### config.mk
export PLATFORM = ihp-sg13g2
export DESIGN_NAME = mips_muldiv_flat
export DESIGN_NICKNAME = d
export VERILOG_FILES = /design/src/rtl/mips_muldiv_if.sv /design/src/rtl/mips_muldiv.sv /design/src/flat_wrapper.sv
export SDC_FILE = /design/constraint.sdc
export NUM_CORES = 1
export LEC_CHECK = 0
export BUFFER_PORTS_ARGS = -buffer_cell sg13g2_buf_2
export CELL_PAD_IN_SITES_DETAIL_PLACEMENT = 1
export CELL_PAD_IN_SITES_GLOBAL_PLACEMENT = 2
export CORE_MARGIN = 35
export CORE_UTILIZATION = 34
export CTS_CLUSTER_DIAMETER = 60
export CTS_CLUSTER_SIZE = 7
export DETAILED_ROUTE_END_ITERATION = 6
export GPL_TIMING_DRIVEN = 0
export PLACE_DENSITY = 0.85
export SYNTH_ARGS = -nofsm -noshare
export SYNTH_HDL_FRONTEND = slang
export SYNTH_SLANG_ARGS = --single-unit
### constraint.sdc
create_clock -name clk -period 2.44 [get_ports clk]
set_input_delay 0.122 -clock clk [delete_from_list [all_inputs] [get_ports clk]]
set_output_delay 0.122 -clock clk [all_outputs]
set_load 0.03 [all_outputs]
### src/rtl/mips_muldiv_if.sv
// Core-side handshake between the execute stage and the HI/LO multiply/divide unit.
// The core drives requests and MTHI/MTLO data; the unit returns status and HI/LO.
interface mips_muldiv_if #(
    parameter int WIDTH = 32
);
    logic             start;
    logic [1:0]       op;
    logic [WIDTH-1:0] op_a;
    logic [WIDTH-1:0] op_b;
    logic             mthi;
    logic             mtlo;
    logic [WIDTH-1:0] wdata;
    logic             busy;
    logic             done;
    logic [WIDTH-1:0] hi;
    logic [WIDTH-1:0] lo;

    modport master (
        output start, op, op_a, op_b, mthi, mtlo, wdata,
        input  busy, done, hi, lo
    );

    modport slave (
        input  start, op, op_a, op_b, mthi, mtlo, wdata,
        output busy, done, hi, lo
    );
endinterface

### src/rtl/mips_muldiv.sv
// Iterative MIPS multiply/divide unit owning HI/LO: one shared WIDTH-step datapath
// runs shift-add multiply or restoring divide on operand magnitudes, then fixes signs.
module mips_muldiv #(
    parameter int WIDTH = 32
) (
    input  logic          clk,
    input  logic          reset,
    input  logic          clk_enable,
    mips_muldiv_if.slave  bus
);

    localparam int CW = (WIDTH > 1) ? $clog2(WIDTH) : 1;

    typedef enum logic [1:0] {
        IDLE,
        RUN,
        FIX
    } state_t;

    state_t             state_q, state_d;
    logic [CW-1:0]      cnt_q;
    logic               is_div_q, div0_q, sign_a_q, sign_b_q;
    logic [2*WIDTH-1:0] acc_q;   // mul: {partial product, multiplier}; div: {remainder, quotient}
    logic [WIDTH-1:0]   opd_q;   // multiplicand or divisor magnitude
    logic [WIDTH-1:0]   hi_q, lo_q;
    logic               done_q;

    // Operand capture: magnitudes for signed ops, raw values for unsigned ops.
    logic             op_signed, sa, sb;
    logic [WIDTH-1:0] mag_a, mag_b;

    always_comb begin
        op_signed = ~bus.op[0];
        sa        = op_signed & bus.op_a[WIDTH-1];
        sb        = op_signed & bus.op_b[WIDTH-1];
        mag_a     = sa ? -bus.op_a : bus.op_a;
        mag_b     = sb ? -bus.op_b : bus.op_b;
    end

    // One iteration of either algorithm.
    logic [WIDTH:0]     shifted, mul_sum;
    logic               div_ok;
    logic [WIDTH-1:0]   div_sub, rem_next;
    logic [2*WIDTH-1:0] step_acc;

    always_comb begin
        shifted  = {acc_q[2*WIDTH-1:WIDTH], acc_q[WIDTH-1]};
        div_ok   = shifted >= {1'b0, opd_q};
        // The true difference fits in WIDTH bits whenever it is kept, so truncation is exact.
        div_sub  = shifted[WIDTH-1:0] - opd_q;
        rem_next = div_ok ? div_sub : shifted[WIDTH-1:0];
        mul_sum  = {1'b0, acc_q[2*WIDTH-1:WIDTH]}
                 + {1'b0, (acc_q[0] ? opd_q : {WIDTH{1'b0}})};
        step_acc = is_div_q ? {rem_next, acc_q[WIDTH-2:0], div_ok}
                            : {mul_sum, acc_q[WIDTH-1:1]};
    end

    // Sign fixup. A zero divisor leaves remainder = |a|, so the remainder rule
    // restores the original op_a; only the all-ones quotient skips the fixup.
    logic               neg_res;
    logic [2*WIDTH-1:0] prod_fix;
    logic [WIDTH-1:0]   rem_fix, quo_fix, res_hi, res_lo;

    always_comb begin
        neg_res  = sign_a_q ^ sign_b_q;
        prod_fix = neg_res ? -acc_q : acc_q;
        rem_fix  = sign_a_q ? -acc_q[2*WIDTH-1:WIDTH] : acc_q[2*WIDTH-1:WIDTH];
        quo_fix  = (neg_res && !div0_q) ? -acc_q[WIDTH-1:0] : acc_q[WIDTH-1:0];
        res_hi   = is_div_q ? rem_fix : prod_fix[2*WIDTH-1:WIDTH];
        res_lo   = is_div_q ? quo_fix : prod_fix[WIDTH-1:0];
    end

    // NOTE: every variable assigned in always_comb gets a default first, so no path infers a latch.
    always_comb begin
        state_d = state_q;
        unique case (state_q)
            IDLE:    if (bus.start) state_d = RUN;
            RUN:     if (cnt_q == CW'(WIDTH - 1)) state_d = FIX;
            FIX:     state_d = IDLE;
            default: state_d = IDLE;
        endcase
    end

    // NOTE: sequential state uses non-blocking assignments only, so every register samples pre-edge values.
    always_ff @(posedge clk) begin
        if (reset)           state_q <= IDLE;
        else if (clk_enable) state_q <= state_d;
    end

    // NOTE: the datapath registers are cleared with everything else; they are plain flops, not a memory array.
    always_ff @(posedge clk) begin
        if (reset) begin
            cnt_q    <= '0;
            is_div_q <= 1'b0;
            div0_q   <= 1'b0;
            sign_a_q <= 1'b0;
            sign_b_q <= 1'b0;
            acc_q    <= '0;
            opd_q    <= '0;
            hi_q     <= '0;
            lo_q     <= '0;
            done_q   <= 1'b0;
        end else if (clk_enable) begin
            done_q <= 1'b0;
            unique case (state_q)
                IDLE: begin
                    if (bus.mthi) hi_q <= bus.wdata;
                    if (bus.mtlo) lo_q <= bus.wdata;
                    if (bus.start) begin
                        cnt_q    <= '0;
                        is_div_q <= bus.op[1];
                        div0_q   <= (bus.op_b == '0);
                        sign_a_q <= sa;
                        sign_b_q <= sb;
                        acc_q    <= {{WIDTH{1'b0}}, (bus.op[1] ? mag_a : mag_b)};
                        opd_q    <= bus.op[1] ? mag_b : mag_a;
                    end
                end
                RUN: begin
                    acc_q <= step_acc;
                    cnt_q <= cnt_q + 1'b1;
                end
                FIX: begin
                    hi_q   <= res_hi;
                    lo_q   <= res_lo;
                    done_q <= 1'b1;
                end
                default: ;
            endcase
        end
    end

    assign bus.busy = (state_q != IDLE);
    assign bus.done = done_q;
    assign bus.hi   = hi_q;
    assign bus.lo   = lo_q;

endmodule

### src/flat_wrapper.sv
// flat-port wrapper written by rule: the top's interface ports become plain ports
module mips_muldiv_flat 
#(
    parameter int WIDTH = 32
)
  (clk, reset, clk_enable, bus_start, bus_op, bus_op_a, bus_op_b, bus_mthi, bus_mtlo, bus_wdata, bus_busy, bus_done, bus_hi, bus_lo);
  mips_muldiv_if #(.WIDTH(WIDTH)) bus_i ();
  input  logic clk;
  input  logic reset;
  input  logic clk_enable;
  input wire logic [$bits(bus_i.start)-1:0] bus_start;
  input wire logic [$bits(bus_i.op)-1:0] bus_op;
  input wire logic [$bits(bus_i.op_a)-1:0] bus_op_a;
  input wire logic [$bits(bus_i.op_b)-1:0] bus_op_b;
  input wire logic [$bits(bus_i.mthi)-1:0] bus_mthi;
  input wire logic [$bits(bus_i.mtlo)-1:0] bus_mtlo;
  input wire logic [$bits(bus_i.wdata)-1:0] bus_wdata;
  output wire logic [$bits(bus_i.busy)-1:0] bus_busy;
  output wire logic [$bits(bus_i.done)-1:0] bus_done;
  output wire logic [$bits(bus_i.hi)-1:0] bus_hi;
  output wire logic [$bits(bus_i.lo)-1:0] bus_lo;
  assign bus_i.start = bus_start;
  assign bus_i.op = bus_op;
  assign bus_i.op_a = bus_op_a;
  assign bus_i.op_b = bus_op_b;
  assign bus_i.mthi = bus_mthi;
  assign bus_i.mtlo = bus_mtlo;
  assign bus_i.wdata = bus_wdata;
  assign bus_busy = bus_i.busy;
  assign bus_done = bus_i.done;
  assign bus_hi = bus_i.hi;
  assign bus_lo = bus_i.lo;
  mips_muldiv #(.WIDTH(WIDTH)) u_core (.clk(clk), .reset(reset), .clk_enable(clk_enable), .bus(bus_i));
endmodule
==> results of run 1 <==
==> cells in the final DEF, fill, tap and decap left out, drive strengths merged, types with 23 or more instances in the layout <==
cell and instances:
buf 885, o21ai 228, a221oi 40, nand2b 72
nor2b 51, nor2 329, nor4 34, xnor2 160
tiehi 172, mux2 58, nand2 256, dfrbpq 172
nand3 55, and2 35, a22oi 44, nand4 23
nor3 98, inv 91, a21o 51, a21oi 243
xor2 65
==> Yosys cell counts (all sizes together) <==
cell type | n | area, um2
buf | 296 | 2430
a22oi | 44 | 477
dfrbpq | 172 | 8430
or4 | 8 | 116
inv | 79 | 432
nand2b | 72 | 653
and4 | 5 | 72.6
o21ai | 228 | 2070
mux2 | 58 | 1050
tiehi | 1 | 7.26
and2 | 35 | 318
or2 | 19 | 172
or3 | 9 | 114
xnor2 | 160 | 2320
nand4 | 23 | 250
nand3b | 10 | 127
nor2 | 329 | 2390
a21oi | 243 | 2220
nand2 | 256 | 1860
nor2b | 51 | 466
nand3 | 55 | 499
and3 | 16 | 203
nor3 | 98 | 896
nor4 | 34 | 457
xor2 | 65 | 943
a21o | 51 | 648
a221oi | 40 | 581
==> stage by stage <==
| step | cell area (um2) | cells | util [%] | power (uW) | TNS [ps] |
|---|---|---|---|---|---|
| floorplan | 31400 | 2628 | - | 5180 | 0 |
| global placement | 32800 | 2782 | 37.4 | 5740 | -20000 |
| detailed placement | 34000 | 2948 | 38.8 | 5870 | -56650 |
| CTS | 38700 | 3179 | 44.2 | 10200 | -1130 |
| global route | 40500 | 3230 | 46.1 | 10800 | -9040 |
| finish | 40500 | 3230 | 46.1 | 10500 | -4540 |
==> repair_timing <==
action,4_1_cts,5_1_grt
endpoints found under the setup margin,60,70
hold buffers,1,0
gates resized for setup,200,213
hold endpoints to repair,1,0
setup buffers,200,118
pin swaps,72,123
==> final timing paths <==
kind	startpoint	to	slack, ps
hold / removal	bus_op_b[30]	u_core.div0_q	100
setup / recovery	u_core.acc_q[32]	u_core.acc_q[63]	-450
setup reg to reg	u_core.acc_q[32]	u_core.acc_q[63]	-450
hold reg to reg	u_core.bus.hi[27]	u_core.bus.hi[27]	290
==> cells by family after synthesis <==
kind of cell,after synthesis,synth area share [%]
AOI/OAI and AO/OA,606,19.8
other,1,0.0240
xor gates and xnor gates,225,10.8
buffers and inverters,375,9.48
DFF,172,27.9
and+or+nand+nor,1020,28.5
muxes,58,3.48
==> layout make-up <==
class | instances | area share (%)
Sequential cell | 172 | 20.9
Multi-Input combinational cell | 1909 | 48.3
Clock inverter | 12 | 0.161
Buffer | 269 | 6.60
Timing Repair Buffer | 568 | 14.3
Inverter | 79 | 1.17
Clock buffer | 49 | 5.49
Tie cell | 172 | 3.09
==> state kept, by name, indices dropped and copies added (netlist names), 2 cells and up <==
name / cells
u_core.acc_q: 64
u_core.bus.lo: 32
u_core.state_q: 2
u_core.opd_q: 32
u_core.cnt_q: 5
u_core.bus.hi: 32
==> layer usage <==
layer	share of wire [%]	vias up
Metal1	-	9753
Metal4	8.2	34
Metal3	44	1074
Metal2	47	9893
Metal5	0.50	-
==> critical path: stages (launching register included) <==
cell and delay, ps:
dfrbpq_1 170, buf_4 100, a22oi_1 90, buf_1 100
o21ai_1 160, buf_4 160, a221oi_1 100, buf_2 110
or4_1 260, a21oi_2 130, o21ai_1 100, buf_1 80
a221oi_1 150, buf_2 140, a221oi_1 110, o21ai_1 120
buf_4 130, buf_8 70, a21oi_2 50, o21ai_1 100
buf_2 110, nand4_1 130, nand3_1 80
==> power by group through the flow <==
stage | logic (uW) | clock network, uW | registers, uW
after floorplan | 1080 | 0 | 4100
after global placement | 1680 | 0 | 4060
after detailed placement | 1810 | 0 | 4060
after CTS | 2020 | 4180 | 4040
after global routing | 2460 | 4310 | 4060
final | 2300 | 4170 | 4050
==> summary.txt, run 1 <==
Setup path
  • Worst setup EP type: flip-flop
  • Worst Reg-to-Reg Cells: 22
  • Critical path arrival: 3080 ps
  • Critical path class: reg2reg
  • Req. time, crit path: 2630 ps
  • Crit start category: flip-flop
  • Max FO, Critical Path: 4

STA
  • Slew Limit Headroom: 74.7%
  • Max-fanout violation count: 1
  • Final min period: 2890 ps
  • Fmax: 346 MHz
  • Final setup viols: 39
  • Worst Skew: 13.4 ps
  • Hold WS: 97.4 ps
  • Tcrit/Tclk final: 118%
  • Final hold violations: 0
  • Slew Limit Fails: 0
  • Least-Margin Pin Slew: 635 ps
  • Post-route setup slack: -450 ps
  • RSZ-0062 raised after global routing: true

Power
  • Pleak: 2.87 uW
  • Sequential power share: 38.5%
  • Clk pwr share: 39.6%
  • Internal power: 7890 uW
  • Maximum VDD drop: 13.0 mV
  • Sw frac: 25.0%
  • Gate power share: 21.8%
  • Reported net switching power: 2630 uW
  • Pwr per Cell Area: 260 nW/um2

Placement
  • Post-DP HPWL: 96200 um
  • Port buffer count: 154
  • Setup WS pre-CTS: -2030 ps
  • Final GP Congestion: 0.544

Global routing
  • Metal4 usage: 1.71%
  • Metal3 Use GR: 18.3%
  • Gr usage total: 11.3%
  • Initial antenna violation count: 0
  • Pin count of the biggest net entering global routing: 17
  • Busiest grt layer: Metal2
  • GRT overflow: 0
  • Vias in the first global route: 20400
  • First-pass GRT wire length: 171000 um
  • GR Layer Usage Metal2: 26.0%

Floorplanning
  • FP Rows: 78
  • Initial Util: 34.4%
  • Die Height: 368 um
  • Core Footprint: 87700 um2
  • Die W: 368 um
  • Tap cells: 0
  • IO Count: 170
  • Die area: 135000 um2

Drt
  • Initial DRC count: 1568
  • DRT antenna net count: 0
  • Routed vias/inst: 6.43
  • Vias: 20800
  • Wire length on Metal3: 54400 um
  • Routed WL: 124000 um
  • Wire length on Metal2: 58600 um
  • # DRC: 0
  • Post-DR wirelength/cell: 38.3 um
  • DRT Pass-1 Iters: 5
  • Metal4 routed WL: 10200 um

Synth
  • Seq cells post-synth: 172
  • Mapped cell area: 30200 um2
  • Synth warnings: 1
  • Syn Inst Count: 2457
  • Post-synth cell types: 38
  • Synthesized area per cell: 12.3 um2
  • Register area share after synthesis: 27.9%

Run
  • Max Cap Viol: 0

Layout
  • Final nets: 3324
  • Area of the multi-input gates: 19500 um2
  • Share of cells above drive strength 1: 16.6%
  • Seq. cell area: 8460 um2
  • Fillers: 6533
  • Antenna cell count: 0
  • Area Overhead vs Synth: 33.9%

Clock network
  • Clock-pin slew on the worst setup and hold paths: 20 ps
  • H-tree depth: 5
  • Clock buffer count from CTS: 49
  • CTS tree: done
  • Clk root buf: buf_16
  • Skew-Pair Late Insertion Delay: 310 ps
  • Clock Path Buffers: 3
  • Clock sinks: 172

Hold path
  • Worst Hold Class: in2reg
  • WHS Path Cells: 4

Status
  • Status: finished, violations left
  • Failing checks: fanout limit, setup timing
Note: power is estimated with default switching activity, not from simulation.
==> run 2, diff against run 1 <==
CORE_UTILIZATION = 38   (was 34)
PLACE_DENSITY = 0.9   (was 0.85)
clock period = 2.91 ns   (was 2.44 ns; I/O delays follow)
==> summary.txt, run 2 (synthesis gave the netlist of run 1 again) <==
Status
  • Status: finished, violations left
  • Failing checks: fanout limit

Clock network
  • Clock buffer count from CTS: 49
  • Clk root buf: buf_16
  • Clock sinks: 172
  • CTS tree: done
  • Clock Path Buffers: 3
  • Clock-pin slew on the worst setup and hold paths: 20 ps
  • Skew-Pair Late Insertion Delay: 320 ps
  • H-tree depth: 5

Floorplanning
  • Die area: 124000 um2
  • Initial Util: 38.8%
  • IO Count: 170
  • Die Height: 352 um
  • Tap cells: 0
  • FP Rows: 73
  • Core Footprint: 77700 um2
  • Die W: 352 um

Placement
  • Post-DP HPWL: 94400 um
  • Setup WS pre-CTS: -1350 ps
  • Final GP Congestion: 0.546
  • Port buffer count: 154

Setup path
  • Critical path class: reg2reg
  • Slowest cell on crit path: nor4_2
  • Max FO, Critical Path: 8
  • Req. time, crit path: 3090 ps
  • Critical path arrival: 3000 ps
  • Reg2Reg Setup Slack: 90 ps
  • Worst setup EP type: flip-flop
  • Worst r2r src: u_core.acc_q[0]
  • Worst Reg-to-Reg Cells: 20
  • Crit path cell chain: buf_8 > buf_8 > inv_2 > buf_2 > buf_2 > nor2_1 > xnor2_1 > or4_1 > nor4_2 > o21ai_1 > a221oi_1 > buf_2 > nor2_1 > a221oi_1 > buf_2 > buf_1 > o21ai_1 > a21o_1 > a21o_1 > nand3_1
  • Crit path top cell by count: buf_2
  • Buf/Inv on CP: 8
  • CP delay by family, top: buffers and inverters
  • Crit start category: flip-flop
  • Crit-path max cell delay: 250 ps
  • Worst r2r dst: u_core.acc_q[60]

STA
  • Tcrit/Tclk final: 96.9%
  • Final min period: 2820 ps
  • RSZ-0062 raised after global routing: true
  • Worst Skew: 38.1 ps
  • Final hold violations: 0
  • Fmax: 355 MHz
  • Final setup viols: 0
  • Slew Limit Fails: 0
  • Slew Limit Headroom: 73.4%
  • Post-route setup slack: 91.2 ps
  • Max-fanout violation count: 1
  • Least-Margin Pin Slew: 666 ps

Layout
  • Antenna cell count: 0
  • Final nets: 3180
  • Max reg flops: 64
  • Commonest non-fill, non-tap cell in the layout: buf_1
  • Register with the most flip-flops: u_core.acc_q
  • Area Overhead vs Synth: 24.1%
  • Final Util: 48.2%
  • Most frequent cells in the layout: buf_1, nor2_1, nand2_1
  • Share of cells above drive strength 1: 11.6%

Drt
  • Initial DRC count: 1699
  • DRT Pass-1 Iters: 5
  • Routed WL: 114000 um
  • Vias: 19800
  • Post-DR wirelength/cell: 36.9 um
  • # DRC: 0
  • DRT antenna net count: 0
  • Routed vias/inst: 6.42

Run
  • Max Cap Viol: 0

Power
  • Pwr per Cell Area: 226 nW/um2
  • Pleak: 2.39 uW
  • Maximum VDD drop: 5.09 mV

Global routing
  • Gr usage total: 11.8%
  • Initial antenna violation count: 0
  • First-pass GRT wire length: 161000 um
  • Vias in the first global route: 19700
  • Pin count of the biggest net entering global routing: 17
  • GRT overflow: 0

Hold path
  • Hold Startpoint: bus_wdata[24]
  • Hold path endpoint: u_core.bus.hi[24]
  • WHS Path Cells: 4
  • Worst Hold Class: in2reg
run 2: cell types whose count changed in the layout (fill, tap and decap cells not counted), sizes merged:
cell         change
buf            -145
dlygate4sd3      +1
run 2: how the worst max path moves through the flow:
stage | from | endpoint | slack, ps | cells past startpoint
5_1_grt | u_core.opd_q[10] | u_core.acc_q[53] | -40 | 20
4_1_cts | u_core.acc_q[0] | u_core.acc_q[58] | 2 | 22
2_1_floorplan | u_core.acc_q[0] | u_core.bus.hi[31] | 610 | 17
3_3_place_gp | u_core.opd_q[15] | u_core.acc_q[45] | -120 | 15
6_report | u_core.acc_q[0] | u_core.acc_q[60] | 90 | 20
3_5_place_dp | u_core.acc_q[0] | u_core.acc_q[50] | -1350 | 21
run 2: repair_timing:
action / CTS / global route
setup endpoints to repair: 39 / 31
endpoints found under the hold margin: 0 / 2
gates resized for setup: 60 / 65
pin swaps: 19 / 42
hold buffers: 0 / 2
setup buffers: 32 / 54
run 2: metrics by stage:
stage	std cells	hold slack [ps]	setup TNS, ps	area (um2)	power (uW)
finish	3086	124	0	37500	8490
global placement	2782	276	-1270	32800	4810
global route	3086	1.62	-77.1	37500	8770
floorplan	2628	270	0	31400	4340
CTS	3040	26.7	0	36800	8420
detailed placement	2948	280	-31940	34000	4920
run 2: power breakdown:
group	internal, uW	switching, uW
registers	3350	33.0
clock network	2450	1010
logic	601	1040
run 2: metal layers:
layer | wire (um) | global-route usage (%) | part of all wire (%) | up-vias
Metal1 | - | - | - | 9452
Metal2 | 54100 | 27.8 | 48 | 9421
Metal4 | 8040 | 0.895 | 7.1 | 27
Metal5 | 274 | 0 | 0.24 | -
Metal3 | 51400 | 19.2 | 45 | 909
run 2: worst register-to-register path, stage by stage (launching register included):
cell and delay, ps:
dfrbpq_1 180, buf_8 80, buf_8 90, inv_2 110, buf_2 140, buf_2 180, nor2_1 90, xnor2_1 130
or4_1 220, nor4_2 250, o21ai_1 130, a221oi_1 180, buf_2 140, nor2_1 60, a221oi_1 150, buf_2 130
buf_1 80, o21ai_1 90, a21o_1 140, a21o_1 120, nand3_1 50
run 2: area by class of cell:
type                            instances  area, um2
Buffer                                289       2460
Clock inverter                         12       65.3
Timing Repair Buffer                  404       3550
Fill cell                            5892      40300
Multi-Input combinational cell       1909      19100
Inverter                               79        445
Clock buffer                           49       2220
Sequential cell                       172       8430
Tie cell                              172       1250
==> run 3, diff against run 2 <==
ABC_AREA = 1   (was default)
CORE_UTILIZATION = 37   (was 38)
PLACE_DENSITY = 0.91   (was 0.9)
==> summary.txt, run 3 <==
Drt
  • Routed WL: 121000 um
  • Metal4 routed WL: 13700 um
  • DRT Pass-1 Iters: 5
  • Wire length on Metal3: 48000 um
  • Routed vias/inst: 6.54
  • Post-DR wirelength/cell: 37.0 um
  • Wire length on Metal2: 59200 um
  • Initial DRC count: 1919
  • DRT antenna net count: 0
  • Vias: 21400
  • # DRC: 0

Clock network
  • H-tree depth: 5
  • Clock Path Buffers: 3
  • Clock buffer count from CTS: 49
  • Clock-pin slew on the worst setup and hold paths: 30 ps
  • Skew-Pair Late Insertion Delay: 390 ps
  • Clock sinks: 172
  • Clk root buf: buf_8
  • CTS tree: done

Floorplanning
  • Initial Util: 37.6%
  • Die Height: 338 um
  • Core Footprint: 71000 um2
  • Die W: 338 um
  • Tap cells: 0
  • IO Count: 170
  • FP Rows: 70
  • Die area: 115000 um2

Setup path
  • CP endpoint: u_core.acc_q[33]
  • Req. time, crit path: 3160 ps
  • Buf/Inv on CP: 41
  • Critical path class: reg2reg
  • Worst setup EP type: flip-flop
  • Crit start category: flip-flop
  • Crit-path max cell delay: 200 ps
  • CP delay by family, top: buffers and inverters
  • Worst Reg-to-Reg Cells: 48
  • Crit path top cell by count: buf_1
  • Critical path depth: 48
  • Critical path arrival: 4660 ps
  • Reg2Reg Setup Slack: -1500 ps
  • Slowest cell on crit path: dfrbpq_2
  • CP startpoint: u_core.acc_q[0]
  • Max FO, Critical Path: 3
  • Worst r2r src: u_core.acc_q[0]
  • Worst r2r dst: u_core.acc_q[33]

Synth
  • Syn Inst Count: 2281
  • Post-synth top cells: a21oi_1, nand2_1, o21ai_1, inv_1, nor2_1
  • Register area share after synthesis: 31.6%
  • Synth area leader: dfrbpq_1
  • Mapped cell area: 26700 um2
  • Ys flop type: dfrbpq_1
  • Count leader, synth: a21oi_1
  • Largest cells by area after synthesis: dfrbpq_1, a21oi_1, o21ai_1
  • Post-synth top area share: 31.6%
  • Synth warnings: 1
  • Synthesized area per cell: 11.7 um2
  • Post-synth cell types: 34
  • Seq cells post-synth: 172

Layout
  • Cell area after layout: 37200 um2
  • Most frequent cells in the layout: buf_1, a21oi_1, o21ai_1
  • Max reg flops: 64
  • Antenna cell count: 0
  • Area Overhead vs Synth: 39.5%
  • Final cell count without fillers: 3274
  • Share of cells above drive strength 1: 16.0%
  • Register with the most flip-flops: u_core.acc_q
  • Final nets: 3367
  • Commonest non-fill, non-tap cell in the layout: buf_1

Global routing
  • Vias in the first global route: 19200
  • Pin count of the biggest net entering global routing: 17
  • Initial antenna violation count: 0
  • GRT overflow: 0
  • First-pass GRT wire length: 161000 um
  • Gr usage total: 12.5%

Placement
  • Final GP Congestion: 0.530
  • Post-DP HPWL: 87100 um
  • Dpl cells: 2747
  • Port buffer count: 167
  • Area after DPL: 30500 um2

Status
  • Failing checks: fanout limit, setup timing
  • Status: finished, violations left

STA
  • Least-Margin Pin Slew: 380 ps
  • Max-fanout violation count: 1
  • Hold WS: 45.2 ps
  • Final min period: 4410 ps
  • Fmax: 227 MHz
  • Slew Limit Headroom: 84.8%
  • Worst Skew: 16.6 ps
  • Slew Limit Fails: 0
  • Tcrit/Tclk final: 151%
  • Final hold violations: 0
  • Final setup viols: 91
  • Post-route setup slack: -1500 ps
  • RSZ-0062 raised after global routing: true

Run
  • Max Cap Viol: 0

Power
  • Pwr per Cell Area: 244 nW/um2
  • Tot Pwr: 9080 uW
  • Pleak: 1.93 uW
  • Maximum VDD drop: 10.6 mV

Hold path
  • Worst Hold Class: in2reg
## run 3: cell types whose count changed in the layout (fill, tap and decap cells not counted), moves of 58 or more
cell     previous run  this run
nor2_1            328       180
a21oi_1           238       335
xnor2_1           160        61
nand3_1            55       137
mux2_1             58         0
nor2_2              1        61
nand2_2             4        84
buf_1             429       694
inv_1              85       202
## run 3: stage by stage
stage          util (%)  setup TNS [ps]  setup slack, ps
5_1_grt            52.4          -92430            -1740
3_5_place_dp       43.0          -88570            -1490
4_1_cts            48.5          -51740            -1120
2_1_floorplan         -          -10290             -551
6_report           52.4          -70880            -1500
3_3_place_gp       41.7          -64570            -1090
## run 3: report_power, final
| group | internal [uW] | switching, uW |
|---|---|---|
| clock network | 1650 | 942 |
| registers | 3440 | 86.7 |
| logic | 1170 | 1790 |
| total | 6260 | 2810 |
## run 3: kinds of logic (layout without fill, tap and decap cells)
| family | after synthesis | in the layout | share of synthesized area, % |
|---|---|---|---|
| compound gates | 714 | 714 | 25.6 |
| xor+xnor | 99 | 99 | 5.39 |
| buf+inv | 424 | 1246 | 10.3 |
| flops | 172 | 172 | 31.6 |
| other cells | 1 | 172 | 0.0272 |
| simple gates | 871 | 871 | 27.1 |
## run 3: per-layer routing
metal | vias to the layer above | share of wire [%] | track usage, %
Metal4 | 49 | 11 | 1.60
Metal2 | 10300 | 49 | 31.6
Metal3 | 1459 | 40 | 18.4
Metal1 | 9562 | - | -
Metal5 | - | 0.33 | 0
## run 3: what timing repair did
item	4_1_cts	5_1_grt
resized for setup	60	221
endpoints found under the hold margin	67	0
gates cloned	0	0
hold buffers	37	0
setup endpoints to repair	84	101
setup buffers	215	322
pin swaps	19	144
## run 3: worst min-delay path by stage
| stage | endpoint | start | slack (ps) | cells after the start |
|---|---|---|---|---|
| 2_1_floorplan | u_core.bus.done | clk_enable | 220 | 1 |
| 3_3_place_gp | u_core.cnt_q[4] | u_core.cnt_q[4] | 280 | 2 |
| 3_5_place_dp | u_core.cnt_q[4] | u_core.cnt_q[4] | 280 | 2 |
| 4_1_cts | u_core.opd_q[19] | bus_op_b[19] | 0.6 | 4 |
| 5_1_grt | u_core.opd_q[14] | bus_op_a[14] | 30 | 4 |
| 6_report | u_core.opd_q[12] | bus_op_a[12] | 50 | 4 |
## run 3: worst reg2reg max path, delay by kind of cell (launching register included)
| kind | cells | stage delay, ps |
|---|---|---|
| simple gates | 2 | 130 |
| buf+inv | 41 | 3360 |
| xor+xnor | 1 | 90 |
| compound gates | 4 | 500 |
| flops | 1 | 200 |
## run 3: cell type report
cell class	instances	area, um2
plain buffers	184	1540
repair buffers	768	6830
inverters	232	1400
clock buffers	50	1510
clock inverters	12	65.3
multi-input cells	1684	16200
tie cells	172	1250
fillers	5523	33800
flip-flops and latches	172	8440
